<file path="src/rtl/seq_muldiv.sv">
// Sequential multiply/divide unit: shift-add multiply and restoring divide,
// one bit per cycle, with fixed latency of WIDTH+1 cycles from accepted start to done.
module seq_muldiv #(
  parameter int WIDTH = 32
) (
  input  logic             clk,
  input  logic             rst_n,
  input  logic             start,
  input  logic [1:0]       op,
  input  logic [WIDTH-1:0] a,
  input  logic [WIDTH-1:0] b,
  output logic             busy,
  output logic             done,
  output logic [WIDTH-1:0] hi,
  output logic [WIDTH-1:0] lo
);

  localparam logic [1:0] S_IDLE = 2'd0;
  localparam logic [1:0] S_MUL  = 2'd1;
  localparam logic [1:0] S_DIV  = 2'd2;
  localparam logic [1:0] S_FIX  = 2'd3;

  localparam int            CW   = $clog2(WIDTH);
  localparam logic [CW-1:0] LAST = CW'(WIDTH - 1);

  logic [1:0]         r_state;
  logic [CW-1:0]      r_cnt;
  logic [2*WIDTH:0]   r_acc;
  logic [WIDTH-1:0]   r_mb;
  logic [WIDTH-1:0]   r_a;
  logic               r_is_div;
  logic               r_neg_q;
  logic               r_neg_r;
  logic               r_bzero;
  logic               r_done;
  logic [WIDTH-1:0]   r_hi;
  logic [WIDTH-1:0]   r_lo;

  logic               w_signed_op;
  logic               w_a_neg;
  logic               w_b_neg;
  logic [WIDTH-1:0]   w_ma;
  logic [WIDTH-1:0]   w_mb;
  logic               w_accept;
  logic [WIDTH:0]     w_mul_sum;
  logic [2*WIDTH:0]   w_mul_next;
  logic [WIDTH+1:0]   w_div_shift;
  logic [WIDTH+1:0]   w_div_diff;
  logic [2*WIDTH:0]   w_div_next;
  logic [2*WIDTH-1:0] w_prod_fix;
  logic [WIDTH-1:0]   w_quo_fix;
  logic [WIDTH-1:0]   w_rem_fix;

  // Operands are reduced to magnitudes up front; -2^(WIDTH-1) maps onto itself,
  // which is its correct unsigned magnitude.
  assign w_signed_op = ~op[0];
  assign w_a_neg     = w_signed_op & a[WIDTH-1];
  assign w_b_neg     = w_signed_op & b[WIDTH-1];
  assign w_ma        = w_a_neg ? -a : a;
  assign w_mb        = w_b_neg ? -b : b;

  // The result cycle also accepts a new request so ops can run back to back.
  assign w_accept = start && ((r_state == S_IDLE) || (r_state == S_FIX));

  // Multiply step: accumulator is {carry, upper half, multiplier bits}.
  assign w_mul_sum  = r_acc[0] ? (r_acc[2*WIDTH:WIDTH] + {1'b0, r_mb}) : r_acc[2*WIDTH:WIDTH];
  assign w_mul_next = {1'b0, w_mul_sum, r_acc[WIDTH-1:1]};

  // Divide step: accumulator is {partial remainder, dividend/quotient bits}.
  assign w_div_shift = {r_acc[2*WIDTH:WIDTH], r_acc[WIDTH-1]};
  assign w_div_diff  = w_div_shift - {2'b00, r_mb};
  assign w_div_next  = w_div_diff[WIDTH+1]
                     ? {w_div_shift[WIDTH:0], r_acc[WIDTH-2:0], 1'b0}
                     : {w_div_diff[WIDTH:0],  r_acc[WIDTH-2:0], 1'b1};

  assign w_prod_fix = r_neg_q ? -r_acc[2*WIDTH-1:0] : r_acc[2*WIDTH-1:0];
  assign w_quo_fix  = r_neg_q ? -r_acc[WIDTH-1:0] : r_acc[WIDTH-1:0];
  assign w_rem_fix  = r_neg_r ? -r_acc[2*WIDTH-1:WIDTH] : r_acc[2*WIDTH-1:WIDTH];

  // NOTE: sequential state uses non-blocking assignments so every register
  // samples the pre-edge values regardless of statement order.
  always_ff @(posedge clk) begin
    if (!rst_n) begin
      r_state  <= S_IDLE;
      r_cnt    <= '0;
      r_acc    <= '0;
      r_mb     <= '0;
      r_a      <= '0;
      r_is_div <= 1'b0;
      r_neg_q  <= 1'b0;
      r_neg_r  <= 1'b0;
      r_bzero  <= 1'b0;
      r_done   <= 1'b0;
      r_hi     <= '0;
      r_lo     <= '0;
    end else begin
      r_done <= 1'b0;
      case (r_state)
        S_MUL: begin
          r_acc <= w_mul_next;
          r_cnt <= r_cnt + CW'(1);
          if (r_cnt == LAST) r_state <= S_FIX;
        end
        S_DIV: begin
          r_acc <= w_div_next;
          r_cnt <= r_cnt + CW'(1);
          if (r_cnt == LAST) r_state <= S_FIX;
        end
        S_FIX: begin
          if (!r_is_div) begin
            {r_hi, r_lo} <= w_prod_fix;
          end else if (r_bzero) begin
            r_hi <= r_a;
            r_lo <= '1;
          end else begin
            r_hi <= w_rem_fix;
            r_lo <= w_quo_fix;
          end
          r_done  <= 1'b1;
          r_state <= S_IDLE;
        end
        default: ;
      endcase

      // Placed after the case so a request taken in the result cycle wins the state.
      if (w_accept) begin
        r_state  <= op[1] ? S_DIV : S_MUL;
        r_cnt    <= '0;
        r_acc    <= {{(WIDTH+1){1'b0}}, w_ma};
        r_mb     <= w_mb;
        r_a      <= a;
        r_is_div <= op[1];
        r_neg_q  <= w_a_neg ^ w_b_neg;
        r_neg_r  <= w_a_neg;
        r_bzero  <= (b == '0);
      end
    end
  end

  // busy is masked in the done cycle, including when a new op was just accepted.
  assign busy = (r_state != S_IDLE) && !r_done;
  assign done = r_done;
  assign hi   = r_hi;
  assign lo   = r_lo;

endmodule

</file>
<file path="config.mk">
export PLATFORM = asap7
export DESIGN_NAME = seq_muldiv
export DESIGN_NICKNAME = d
export VERILOG_FILES = /design/src/rtl/seq_muldiv.sv
export SDC_FILE = /design/constraint.sdc
export NUM_CORES = 1
export LEC_CHECK = 0
export ABC_AREA = 1
export BUFFER_PORTS_ARGS = -buffer_cell BUFx3_ASAP7_75t_R
export CAP_MARGIN = 30
export CORE_UTILIZATION = 50
export CORNER = BC
export CTS_BUF_LIST = BUFx2_ASAP7_75t_R BUFx4_ASAP7_75t_R BUFx8_ASAP7_75t_R
export CTS_CLUSTER_SIZE = 10
export DETAILED_ROUTE_END_ITERATION = 16
export GPL_TIMING_DRIVEN = 0
export PLACE_DENSITY_LB_ADDON = 0.08
export SYNTH_ARGS = -nofsm -noshare
export SYNTH_HDL_FRONTEND = slang
export SYNTH_SLANG_ARGS = --single-unit
</file>
<file path="constraint.sdc">
# times in ps, capacitances in fF
create_clock -name clk -period 710 [get_ports clk]
set_input_delay 142 -clock clk [delete_from_list [all_inputs] [get_ports clk]]
set_output_delay 142 -clock clk [all_outputs]
set_load 5 [all_outputs]
</file>
<file path="asap7_excerpts/config.mk">
# Some lines of asap7/config.mk
# A value set with ?= is a default, which the design's own settings replace.
export DONT_USE_CELLS          = *x1p*_ASAP7* *xp*_ASAP7*
export DONT_USE_CELLS          += SDF* ICG*
export PLACE_DENSITY ?= 0.60
export MIN_ROUTING_LAYER       ?= M2
export MIN_CLK_ROUTING_LAYER   ?= M4
export MAX_ROUTING_LAYER       ?= M7
</file>
<file path="asap7_excerpts/tech.lef">
# Some lines of asap7/lef/asap7_tech_1x_201209.lef
LAYER M1
  TYPE ROUTING ;
  DIRECTION VERTICAL ;
  PITCH 0.036 ;
  WIDTH 0.018 ;
END M1
LAYER M2
  TYPE ROUTING ;
  DIRECTION HORIZONTAL ;
  WIDTH 0.018 ;
  PITCH 0.045 0.036 ;
END M2
LAYER M3
  TYPE ROUTING ;
  DIRECTION VERTICAL ;
  PITCH 0.036 ;
  WIDTH 0.018 ;
END M3
LAYER M4
  TYPE ROUTING ;
  DIRECTION HORIZONTAL ;
  PITCH 0.048 ;
  WIDTH 0.024 ;
END M4
LAYER M5
  TYPE ROUTING ;
  DIRECTION VERTICAL ;
  PITCH 0.048 ;
  WIDTH 0.024 ;
END M5
LAYER M6
  TYPE ROUTING ;
  DIRECTION HORIZONTAL ;
  PITCH 0.064 ;
  WIDTH 0.032 ;
END M6
LAYER M7
  TYPE ROUTING ;
  DIRECTION VERTICAL ;
  PITCH 0.064 ;
  WIDTH 0.032 ;
  TYPE ROUTING ;
  DIRECTION VERTICAL ;
END M7
# Some lines of asap7/lef/asap7sc7p5t_28_R_1x_220121a.lef
SITE asap7sc7p5t
  CLASS CORE ;
  SIZE 0.054 BY 0.270 ;
END asap7sc7p5t
</file>
<file path="asap7_excerpts/setRC.tcl">
# Some lines of asap7/setRC.tcl
# Resistance in kohm and capacitance in fF, per um of wire. Final timing uses extracted values instead.
set_layer_rc -layer M2 -resistance 4.62311E-02 -capacitance 1.84542E-01
set_layer_rc -layer M3 -resistance 3.63251E-02 -capacitance 1.53955E-01
set_layer_rc -layer M4 -resistance 2.03083E-02 -capacitance 1.89434E-01
set_layer_rc -layer M5 -resistance 1.93005E-02 -capacitance 1.71593E-01
set_layer_rc -layer M6 -resistance 1.18619E-02 -capacitance 1.76146E-01
set_layer_rc -layer M7 -resistance 1.25311E-02 -capacitance 1.47030E-01
set_wire_rc -signal -resistance 3.23151E-02 -capacitance 1.73323E-01
set_wire_rc -clock -resistance 5.13971E-02 -capacitance 1.44549E-01
</file>
<file path="asap7_excerpts/cells.lib">
/* Excerpt of the cell library that the flow read, with its values unchanged. Cells: for some kinds
   of gate, the type with the most total area after synthesis of the first run. Some cells of the
   worst setup path after synthesis of the first run are included. Delay tables are given for some
   arcs of that path, cut to the rows and columns near its slews and loads. Further tables are
   examples, with their first few index points only. Units and nominal conditions, the same in each
   file, are given once. Other cells, attributes and tables are omitted. */
/* asap7/lib/NLDM/asap7sc7p5t_AO_RVT_FF_nldm_211120.lib.gz */
library (asap7sc7p5t_AO_RVT_FF_nldm_211120) {
  delay_model : table_lookup;
  capacitive_load_unit (1,ff);
  leakage_power_unit : "1pW";
  time_unit : "1ps";
  voltage_unit : "1V";
  nom_temperature : 0;
  nom_voltage : 0.77;
  operating_conditions (PVT_0P77V_0C) {
    process : 1;
    temperature : 0;
    voltage : 0.77;
  }
  cell (AOI21x1_ASAP7_75t_R) {
    area : 0.11664;
    leakage_power () {
      value : 80.7926;
    }
    pin (Y) {
      direction : output;
      function : "(!A1 * !B) + (!A2 * !B)";
    }
    pin (A1) {
      direction : input;
      capacitance : 1.23979;
    }
    pin (A2) {
      direction : input;
      capacitance : 1.08977;
    }
    pin (B) {
      direction : input;
      capacitance : 1.24162;
    }
  }
}
/* asap7/lib/NLDM/asap7sc7p5t_OA_RVT_FF_nldm_211120.lib.gz */
library (asap7sc7p5t_OA_RVT_FF_nldm_211120) {
  lu_table_template (delay_template_7x7_x1) {
    variable_1 : input_net_transition;
    variable_2 : total_output_net_capacitance;
  }
  cell (OA21x2_ASAP7_75t_R) {
    area : 0.10206;
    pin (Y) {
      direction : output;
      function : "(A1 * B) + (A2 * B)";
      timing () {
        related_pin : "A1";
        timing_sense : positive_unate;
        timing_type : combinational;
        cell_rise (delay_template_7x7_x1) {
          index_1 ("5, 10, 20");
          index_2 ("1.44, 2.88");
          values ( \
            "15.7801, 18.3333", \
            "17.2546, 19.8084", \
            "20.0816, 22.6091" \
          );
        }
      }
    }
    pin (A1) {
      direction : input;
      capacitance : 0.618357;
    }
    pin (A2) {
      direction : input;
      capacitance : 0.64849;
    }
    pin (B) {
      direction : input;
      capacitance : 0.636321;
    }
  }
}
/* asap7/lib/NLDM/asap7sc7p5t_SIMPLE_RVT_FF_nldm_211120.lib.gz */
library (asap7sc7p5t_SIMPLE_RVT_FF_nldm_250407) {
  lu_table_template (delay_template_7x7) {
    variable_1 : input_net_transition;
    variable_2 : total_output_net_capacitance;
  }
  cell (AND2x2_ASAP7_75t_R) {
    area : 0.08748;
    pin (Y) {
      direction : output;
      function : "(A * B)";
      timing () {
        related_pin : "A";
        timing_sense : positive_unate;
        timing_type : combinational;
        cell_rise (delay_template_7x7) {
          index_1 ("10, 20");
          index_2 ("2.88, 5.76, 11.52");
          values ( \
            "18.1461, 22.4705, 30.3905", \
            "19.9057, 24.2429, 32.1739" \
          );
        }
      }
    }
    pin (A) {
      direction : input;
      capacitance : 0.565527;
    }
    pin (B) {
      direction : input;
      capacitance : 0.577011;
    }
  }
  cell (NAND2x1_ASAP7_75t_R) {
    area : 0.08748;
    cell_leakage_power : 73.0228;
    leakage_power () {
      value : 73.0228;
    }
    pin (Y) {
      direction : output;
      function : "(!A) + (!B)";
      timing () {
        related_pin : "B";
        timing_sense : negative_unate;
        timing_type : combinational;
        cell_fall (delay_template_7x7) {
          index_1 ("20, 40, 80");
          index_2 ("2.88, 5.76");
          values ( \
            "13.8238, 19.9753", \
            "17.3905, 25.3686", \
            "21.5665, 32.2384" \
          );
        }
      }
    }
    pin (A) {
      direction : input;
      capacitance : 1.07898;
    }
    pin (B) {
      direction : input;
      capacitance : 1.08055;
    }
  }
  cell (NOR2x1_ASAP7_75t_R) {
    area : 0.08748;
    cell_leakage_power : 45.8729;
    leakage_power () {
      value : 45.8729;
    }
    pin (Y) {
      direction : output;
      function : "(!A * !B)";
      timing () {
        related_pin : "A";
        timing_sense : negative_unate;
        timing_type : combinational;
        cell_rise (delay_template_7x7) {
          index_1 ("5, 10, 20");
          index_2 ("1.44, 2.88, 5.76");
          values ( \
            "8.7756, 12.5136, 19.903", \
            "10.0696, 13.8263, 21.2394", \
            "12.0373, 16.2116, 23.694" \
          );
        }
      }
      timing () {
        related_pin : "B";
        timing_sense : negative_unate;
        timing_type : combinational;
        cell_rise (delay_template_7x7) {
          index_1 ("20, 40");
          index_2 ("0.72, 1.44, 2.88");
          values ( \
            "9.11875, 11.9025, 16.3684", \
            "11.4874, 15.1058, 20.9371" \
          );
        }
      }
    }
    pin (A) {
      direction : input;
      capacitance : 1.08944;
    }
    pin (B) {
      direction : input;
      capacitance : 1.10419;
    }
  }
  cell (NOR3x1_ASAP7_75t_R) {
    area : 0.16038;
    pin (Y) {
      direction : output;
      function : "(!A * !B * !C)";
      timing () {
        related_pin : "A";
        timing_sense : negative_unate;
        timing_type : combinational;
        cell_rise (delay_template_7x7) {
          index_1 ("20, 40");
          index_2 ("2.88, 5.76");
          values ( \
            "16.7024, 24.3232", \
            "20.8781, 30.1026" \
          );
        }
      }
    }
    pin (A) {
      direction : input;
      capacitance : 1.43523;
    }
    pin (B) {
      direction : input;
      capacitance : 1.39649;
    }
    pin (C) {
      direction : input;
      capacitance : 1.3572;
    }
  }
  cell (XOR2x2_ASAP7_75t_R) {
    area : 0.16038;
    cell_leakage_power : 157.72;
    leakage_power () {
      value : 157.72;
    }
    pin (Y) {
      direction : output;
      function : "(A * !B) + (!A * B)";
    }
    pin (A) {
      direction : input;
      capacitance : 0.995826;
    }
    pin (B) {
      direction : input;
      capacitance : 1.08174;
    }
  }
}
/* asap7/lib/NLDM/asap7sc7p5t_SEQ_RVT_FF_nldm_220123.lib */
library (asap7sc7p5t_SEQ_RVT_FF_nldm_220123) {
  power_lut_template (passive_power_template_7x1) {
    variable_1 : input_transition_time;
  }
  cell (DFFHQNx1_ASAP7_75t_R) {
    area : 0.2916;
    leakage_power () {
      value : 150.698;
    }
    pin (QN) {
      direction : output;
      function : "IQN";
    }
    pin (CLK) {
      direction : input;
      capacitance : 0.52201;
      internal_power () {
        when : "(!D * !QN)";
        fall_power (passive_power_template_7x1) {
          index_1 ("5, 10, 20");
          values ( \
            "0.729938, 0.724046, 0.718802" \
          );
        }
      }
    }
    pin (D) {
      direction : input;
      capacitance : 0.62135;
    }
    ff (IQN,IQNN) {
      clocked_on : "CLK";
      next_state : "!D";
    }
  }
}
</file>
Cells and area after synthesis of the first run, for the excerpt's cell types
{"cell_type": "DFFHQNx1", "count": 205, "total_area_um2": 59.778}
{"cell_type": "AOI21x1", "count": 290, "total_area_um2": 33.826}
{"cell_type": "NOR2x1", "count": 260, "total_area_um2": 22.745}
{"cell_type": "NAND2x1", "count": 259, "total_area_um2": 22.657}
{"cell_type": "XOR2x2", "count": 141, "total_area_um2": 22.614}
{"cell_type": "OA21x2", "count": 201, "total_area_um2": 20.514}
{"cell_type": "AND2x2", "count": 129, "total_area_um2": 11.285}
{"cell_type": "NOR3x1", "count": 30, "total_area_um2": 4.811}
{"cell_type": "other types (34)", "count": 1391, "total_area_um2": 120.125}
{"cell_type": "total", "count": 2906, "total_area_um2": 318.354}

Cell delays on the worst setup path before layout of the first run
OpenSTA, ideal clock, no wires.
{"block": "synth_launch", "path_kind": "input to register", "input_arrival_ps": 142.0}
{"cell_type": "NOR2x1", "arc": "A -> Y", "edge_in_out": "fall -> rise", "input_slew_ps": 0.0, "fanout": 3, "output_load_fF": 2.25, "arc_delay_ps": 9.6}
{"cell_type": "AND2x2", "arc": "A -> Y", "edge_in_out": "rise -> rise", "input_slew_ps": 16.0, "fanout": 5, "output_load_fF": 4.23, "arc_delay_ps": 21.2}
{"cell_type": "AND3x1", "arc": "A -> Y", "edge_in_out": "rise -> rise", "input_slew_ps": 16.6, "fanout": 2, "output_load_fF": 1.34, "arc_delay_ps": 21.2}
{"cell_type": "AND3x1", "arc": "A -> Y", "edge_in_out": "rise -> rise", "input_slew_ps": 12.8, "fanout": 3, "output_load_fF": 2.84, "arc_delay_ps": 24.9}
{"cell_type": "NAND2x1", "arc": "B -> Y", "edge_in_out": "rise -> fall", "input_slew_ps": 21.2, "fanout": 4, "output_load_fF": 4.69, "arc_delay_ps": 18.0}
{"cell_type": "NOR3x1", "arc": "A -> Y", "edge_in_out": "fall -> rise", "input_slew_ps": 25.9, "fanout": 5, "output_load_fF": 4.88, "arc_delay_ps": 23.6}
{"cell_type": "NAND2x1", "arc": "B -> Y", "edge_in_out": "rise -> fall", "input_slew_ps": 36.8, "fanout": 5, "output_load_fF": 5.00, "arc_delay_ps": 22.5}
{"cell_type": "NOR2x1", "arc": "B -> Y", "edge_in_out": "fall -> rise", "input_slew_ps": 30.8, "fanout": 1, "output_load_fF": 0.61, "arc_delay_ps": 9.9}
{"cell_type": "OA21x2", "arc": "A1 -> Y", "edge_in_out": "rise -> rise", "input_slew_ps": 12.9, "fanout": 1, "output_load_fF": 0.61, "arc_delay_ps": 16.6}
{"cell_type": "OA21x2", "arc": "A1 -> Y", "edge_in_out": "rise -> rise", "input_slew_ps": 6.4, "fanout": 1, "output_load_fF": 0.62, "arc_delay_ps": 14.7}
{"block": "synth_capture", "arrival_time_ps": 324.2, "t_required_ps": 695.0, "path_slack_ps": 370.7}

==> results of run 1 <==
## stage by stage
| stage | util (%) | hold slack [ps] | instances | setup slack (ps) |
|---|---|---|---|---|
| floorplan | - | 40.70 | 2906 | 370.7 |
| detailed placement | 53.29 | 42.35 | 3271 | 328.9 |
| finish | 54.52 | 42.66 | 3320 | 340.1 |
| global placement | 53.29 | 42.86 | 3271 | 331.0 |
| global route | 54.52 | 44.48 | 3320 | 335.2 |
| CTS | 54.52 | 43.00 | 3320 | 348.9 |
## flip-flops by register name, summed over array words and instances, names as in the netlist
name / cells
r_acc: 65
r_cnt: 5
r_mb: 32
r_a: 32
lo: 32
hi: 32
r_is_div: 1
r_bzero: 1
r_neg_q: 1
r_neg_r: 1
done: 1
r_state: 2
## layout make-up
cell class / count / area, sq um / share of cell area [%]
Multi-Input combinational cell: 2083 / 224.7 / 65.21
Sequential cell: 205 / 59.78 / 17.35
Inverter: 440 / 19.55 / 5.675
Buffer: 178 / 14.36 / 4.168
Timing Repair Buffer: 132 / 11.55 / 3.352
Clock buffer: 43 / 6.911 / 2.006
Tap cell: 233 / 6.794 / 1.972
Clock inverter: 6 / 0.9185 / 0.2666
## power breakdown
| part | internal (mW) | total [mW] | switching (mW) | leakage [nW] |
|---|---|---|---|---|
| registers | 0.706 | 0.851 | 0.145 | 33.3 |
| clock network | 0.250 | 0.435 | 0.184 | 6.30 |
| logic | 1.89 | 4.73 | 2.84 | 191 |
| total | 2.85 | 6.02 | 3.17 | 231 |
## kinds of logic after synthesis
group                    after synthesis  synth area share, %
buffers and inverters                618                10.65
XOR/XNOR                             181                9.137
AO/OA/AOI/OAI                       1024                35.09
AND/OR/NAND/NOR                      865                25.74
adder cells (fa/ha/maj)               13               0.6045
flip-flops                           205                18.78
## path summary, 6_finish.rpt
kind | from | endpoint | slack, ps | cells past startpoint
worst max-delay path | r_acc[31]$_SDFFE_PN0P_ | r_acc[34]$_SDFFE_PP0P_ | 340 | 13
worst min-delay path | lo[6]$_SDFFE_PN0P_ | lo[6]$_SDFFE_PN0P_ | 43 | 1
worst max register to register | r_acc[31]$_SDFFE_PN0P_ | r_acc[34]$_SDFFE_PP0P_ | 340 | 13
worst min register to register | lo[6]$_SDFFE_PN0P_ | lo[6]$_SDFFE_PN0P_ | 43 | 1
## cells in the mapped netlist
cell type,instances,area (sq um)
XNOR2x1,2,0.3499
AOI22x1,2,0.2916
INVx2,12,0.6998
NOR2x2,10,1.458
NOR3x1,30,4.811
AND2x2,129,11.28
AOI221x1,16,3.266
OA211x2,34,3.966
OR2x2,18,1.575
BUFx4,1,0.1021
AO221x1,21,3.062
XOR2x1,2,0.3499
OR5x1,5,0.5832
NAND2x2,10,1.458
BUFx2,136,9.914
INVx1,424,18.55
XNOR2x2,36,5.774
AO32x1,3,0.3499
BUFx3,23,2.012
OR3x1,2,0.1750
NOR2x1,260,22.74
OAI22x1,4,0.5832
BUFx6f,8,1.166
MAJx2,10,1.312
DFFHQNx1,205,59.78
NAND2x1,259,22.66
AO21x1,254,22.22
OAI21x1,183,21.35
AO22x1,12,1.575
FAx1,3,0.6124
OR4x1,15,1.531
BUFx4f,8,0.9331
OA21x2,201,20.51
AND3x1,75,6.561
INVx3,3,0.2187
NAND3x1,31,4.972
BUFx5,2,0.2333
INVx4,1,0.08748
AOI211x1,4,0.6998
AOI21x1,290,33.83
AND4x1,21,2.143
XOR2x2,141,22.61
## metal layers
layer  vias to the layer above  share of wire, %
M7                           -                 0
M5                          10               1.9
M1                        9823                 -
M4                         203                13
M3                        2009                46
M6                           0             0.089
M2                       14700                38
==> metrics.csv, run 1 <==
stage,metric,value,unit
run_status,status,finished clean,
worst_hold_path,hold crit path type,flop to flop,
worst_setup_path,slowest CP cell,FAx1,
drt,routed wl M4,1347,um
cts,Root Buffer,BUFx8,
sta,Final Critical Period,369.9,ps
drt,via/cell ratio,8.055,
layout,Antenna Cells,0,
logic_synthesis,sequential area share after synthesis,18.78,%
power_and_ir_drop,Worst VDD drop,6.876,mV
power_and_ir_drop,Power Total,6.020,mW
cts,CTS Buf Count,28,
placed_design,gpl congestion,0.6689,
worst_setup_path,CP Class,flop to flop,
logic_synthesis,Synth cell types,42,
worst_setup_path,crit path launch type,flop,
logic_synthesis,cell count after synthesis,2906,
placed_design,Port-buffer cells,132,
global_route,M2 capacity usage during global routing,39.20,%
job,maxcap violations,0,
sta,Max Clk Rate,2.703,GHz
global_route,first-pass GRT wire length,14360,um
worst_setup_path,WP data arrival,427,ps
sta,setup clock skew after layout,9.207,ps
power_and_ir_drop,Cell Pwr Density,17470,nW/um^2
drt,1st-pass router iterations,4,
cts,post-CTS setup buffer count,0,
layout,"commonest non-fill, non-tap cell in the layout",INVx1,
layout,most frequent cells in the layout,"INVx1, AOI21x1, NOR2x1, NAND2x1, AO21x1",
placed_design,DP HPWL,8462,um
floorplan,die span in x,27.23,um
worst_setup_path,worst-path cell chain,BUFx2 > INVx1 > NOR2x1 > FAx1 > AOI21x1 > OAI21x1 > AOI21x1 > OAI21x1 > OAI21x1 > NAND2x2 > BUFx4f > AOI21x1 > AOI21x1,
sta,setup TNS,0,ps
drt,DRT M2 WL,3873,um
sta,RSZ-0062 raised after global routing,no,
layout,Final #Nets,3140,
global_route,grt M3 use,31.37,%
drt,routed len/inst,3.037,um
global_route,largest net degree at the start of global routing,17,
cts,clk sinks,205,
layout,post-route cell area,344.5,sq um
sta,Tightest Pin Transition,119.8,ps
worst_setup_path,cell mode on critical path,AOI21x1,
layout,# fillers,3655,
logic_synthesis,mapped cell area,318.4,sq um
logic_synthesis,syn avg cell area,0.1096,sq um
floorplan,Die Area,741.6,sq um
floorplan,# IOs,135,
layout,ratio of cells with drive above 1 in the final layout,31.23,%
worst_setup_path,crit path max fanout,10,
global_route,grt ovf,0,
sta,Worst slew margin,62.55,%
drt,M3 Routed Length,4662,um
worst_setup_path,top cell family by delay on the critical path,compound AO/OA/AOI/OAI gates,
cts,cts repair resizes,0,
floorplan,initial core utilization,50.38,%
cts,CTS tree,done,
sta,Max Slew Vio Count,0,
drt,"wirelength, routed",10080,um
global_route,GR Util All Layers,16.02,%
worst_setup_path,"slowest stage delay, CP",42,ps
power_and_ir_drop,Pleak,230.5,nW
cts,"Clk pin slew, worst setup/hold paths",12,ps
global_route,layer with the highest usage,M2,
layout,area grow syn2layout,8.221,%
drt,Post-DRT Antenna Nets,0,
worst_setup_path,Worst EP required,767,ps
logic_synthesis,"flops & latches, synth",205,
cts,Clock Latency Late Sink,72,ps
worst_setup_path,sum of buffers and inverters on the critical path,3,
logic_synthesis,syn nets,2978,
sta,Final setup viols,0,
global_route,M4 Usage GRT,5.370,%
floorplan,Die Height,27.23,um
sta,final hold vios,0,
floorplan,num rows,93,
sta,crit share post-route,52.10,%
worst_setup_path,critical path endpoint category,flop,
drt,via count,26740,
logic_synthesis,Yosys warnings,1,
drt,Post-route DRC,0,
cts,cts hold-fix bufs,0,
floorplan,core area,631.9,sq um
placed_design,"Cell Area, Placed",336.7,sq um
drt,DR iter-0 viols,529,
cts,Max clock buf depth,3,
global_route,vias in the first global route,23290,
cts,H-tree levels,1,
Note: power is estimated with default switching activity, not from simulation.
==> inputs of run 2 (changes only) <==
clock period = 310 ps   (was 710 ps; I/O delays follow)
==> run 2 against run 1 <==
Against the previous run:
- first-iteration DRC count grew 0.38%
- worst setup slack worse by 340 ps
- power rose by 130%
- clock skew grew 1.7 ps
- combinational power up 130%
- critical path type unchanged
- largest power group unchanged
==> metrics.csv, run 2 (synthesis gave the netlist of run 1 again) <==
stage,metric,value,unit
drt,Post-route DRC,0,
floorplan,core area,631.9,sq um
layout,Biggest register,r_acc,
cts,CTS Buf Count,28,
worst_setup_path,sum of buffers and inverters on the critical path,3,
cts,"Clk pin slew, worst setup/hold paths",12,ps
sta,Max Clk Rate,3.267,GHz
placed_design,gpl congestion,0.6689,
drt,DR iter-0 viols,531,
sta,final hold vios,0,
worst_setup_path,WP data arrival,363,ps
layout,post-route cell area,347.3,sq um
sta,Final Critical Period,306.1,ps
worst_setup_path,top cell family by delay on the critical path,compound AO/OA/AOI/OAI gates,
job,maxcap violations,0,
drt,1st-pass router iterations,4,
power_and_ir_drop,Cell Pwr Density,40370,nW/um^2
worst_setup_path,crit path max fanout,10,
worst_setup_path,crit path launch type,flop,
layout,Antenna Cells,0,
run_status,status,finished clean,
layout,"commonest non-fill, non-tap cell in the layout",INVx1,
layout,most frequent cells in the layout,"INVx1, AOI21x1, NOR2x1, NAND2x1, AO21x1",
cts,cts hold-fix bufs,0,
sta,Max Slew Vio Count,0,
layout,Final #Nets,3164,
floorplan,initial core utilization,50.38,%
drt,via count,26800,
power_and_ir_drop,Worst VDD drop,14.89,mV
sta,Final setup viols,0,
cts,H-tree levels,1,
global_route,grt ovf,0,
worst_setup_path,"slowest stage delay, CP",42,ps
cts,CTS tree,done,
sta,setup clock skew after layout,10.89,ps
layout,ratio of cells with drive above 1 in the final layout,32.05,%
floorplan,die span in x,27.23,um
placed_design,DP HPWL,8462,um
floorplan,Die Height,27.23,um
worst_setup_path,worst-path cell chain,BUFx3 > INVx2 > NAND2x1 > AOI21x1 > AOI21x1 > OAI21x1 > AOI21x1 > OAI21x1 > OAI21x1 > NAND2x2 > BUFx6f > OA21x2 > AOI21x1,
cts,clk sinks,205,
sta,crit share post-route,98.73,%
global_route,GR Util All Layers,16.07,%
sta,setup TNS,0,ps
floorplan,# IOs,135,
layout,area grow syn2layout,9.105,%
power_and_ir_drop,Pleak,234.0,nW
placed_design,Placed Cells,3271,
global_route,vias in the first global route,23380,
floorplan,Die Area,741.6,sq um
cts,Max clock buf depth,3,
worst_setup_path,critical path endpoint category,flop,
layout,Final Non-Filler Cells,3344,
cts,Clock Latency Late Sink,73,ps
drt,routed len/inst,3.026,um
worst_setup_path,Worst EP required,367,ps
placed_design,Port-buffer cells,132,
cts,Root Buffer,BUFx8,
global_route,largest net degree at the start of global routing,17,
worst_hold_path,hold crit path type,input port to flop,
sta,Tightest Pin Transition,119.4,ps
drt,via/cell ratio,8.013,
floorplan,num rows,93,
sta,Worst slew margin,62.69,%
drt,"wirelength, routed",10120,um
worst_setup_path,slowest CP cell,DFFHQNx1,
drt,Post-DRT Antenna Nets,0,
placed_design,"Cell Area, Placed",336.7,sq um
worst_setup_path,CP Class,flop to flop,
worst_setup_path,cell mode on critical path,AOI21x1,
layout,max reg flops,65,
global_route,first-pass GRT wire length,14400,um
[run 2: through the flow]
stage	setup WS (ps)	util [%]	hold slack, ps	power [mW]
3_5_place_dp	-52.86	53.29	42.35	12.66
4_1_cts	1.153	54.73	1.976	13.73
6_report	3.943	54.97	9.027	14.02
2_1_floorplan	2.034	-	40.70	11.20
5_1_grt	-1.533	54.97	6.197	14.38
3_3_place_gp	-50.61	53.29	42.86	12.61
[run 2: cell type report]
class | instances | area [sq um]
Fill cell | 3656 | 284.5
Sequential cell | 205 | 59.81
Timing Repair Buffer | 156 | 13.88
Buffer | 178 | 14.57
Clock inverter | 6 | 0.9185
Multi-Input combinational cell | 2083 | 224.8
Clock buffer | 43 | 6.911
Tap cell | 233 | 6.794
Inverter | 440 | 19.62
[run 2: final timing paths]
kind                                             start                endpoint  slack [ps]  depth (start not counted)
worst max-delay path            r_acc[38]$_SDFFE_PP0P_  r_acc[36]$_SDFFE_PP0P_           4                         13
worst min-delay path                              a[3]     r_a[3]$_SDFFE_PN0P_           9                          2
worst max register to register  r_acc[38]$_SDFFE_PP0P_  r_acc[36]$_SDFFE_PP0P_           4                         13
worst min register to register      lo[6]$_SDFFE_PN0P_      lo[6]$_SDFFE_PN0P_          43                          1
[run 2: repair_timing]
item / CTS / global route
pin swaps: 7 / 9
setup buffers: 11 / 12
resized for setup: 10 / 15
gates cloned: 0 / 1
endpoints found under the setup margin: 33 / 32
[run 2: routing by layer]
layer  wire [um]  vias up  global-route usage, %
M5           187        2                  2.072
M1             -     9871                      -
M4          1401      196                  5.543
M6             1        0                      0
M7             0        -                      0
M2          3858    14710                  39.17
M3          4670     2020                  31.42
[run 2: power by group]
part / leakage [nW] / internal [mW] / switching, mW
Clock: 6.30 / 0.574 / 0.423
Sequential: 33.4 / 1.62 / 0.332
Combinational: 194 / 4.50 / 6.57
Total: 234 / 6.69 / 7.33
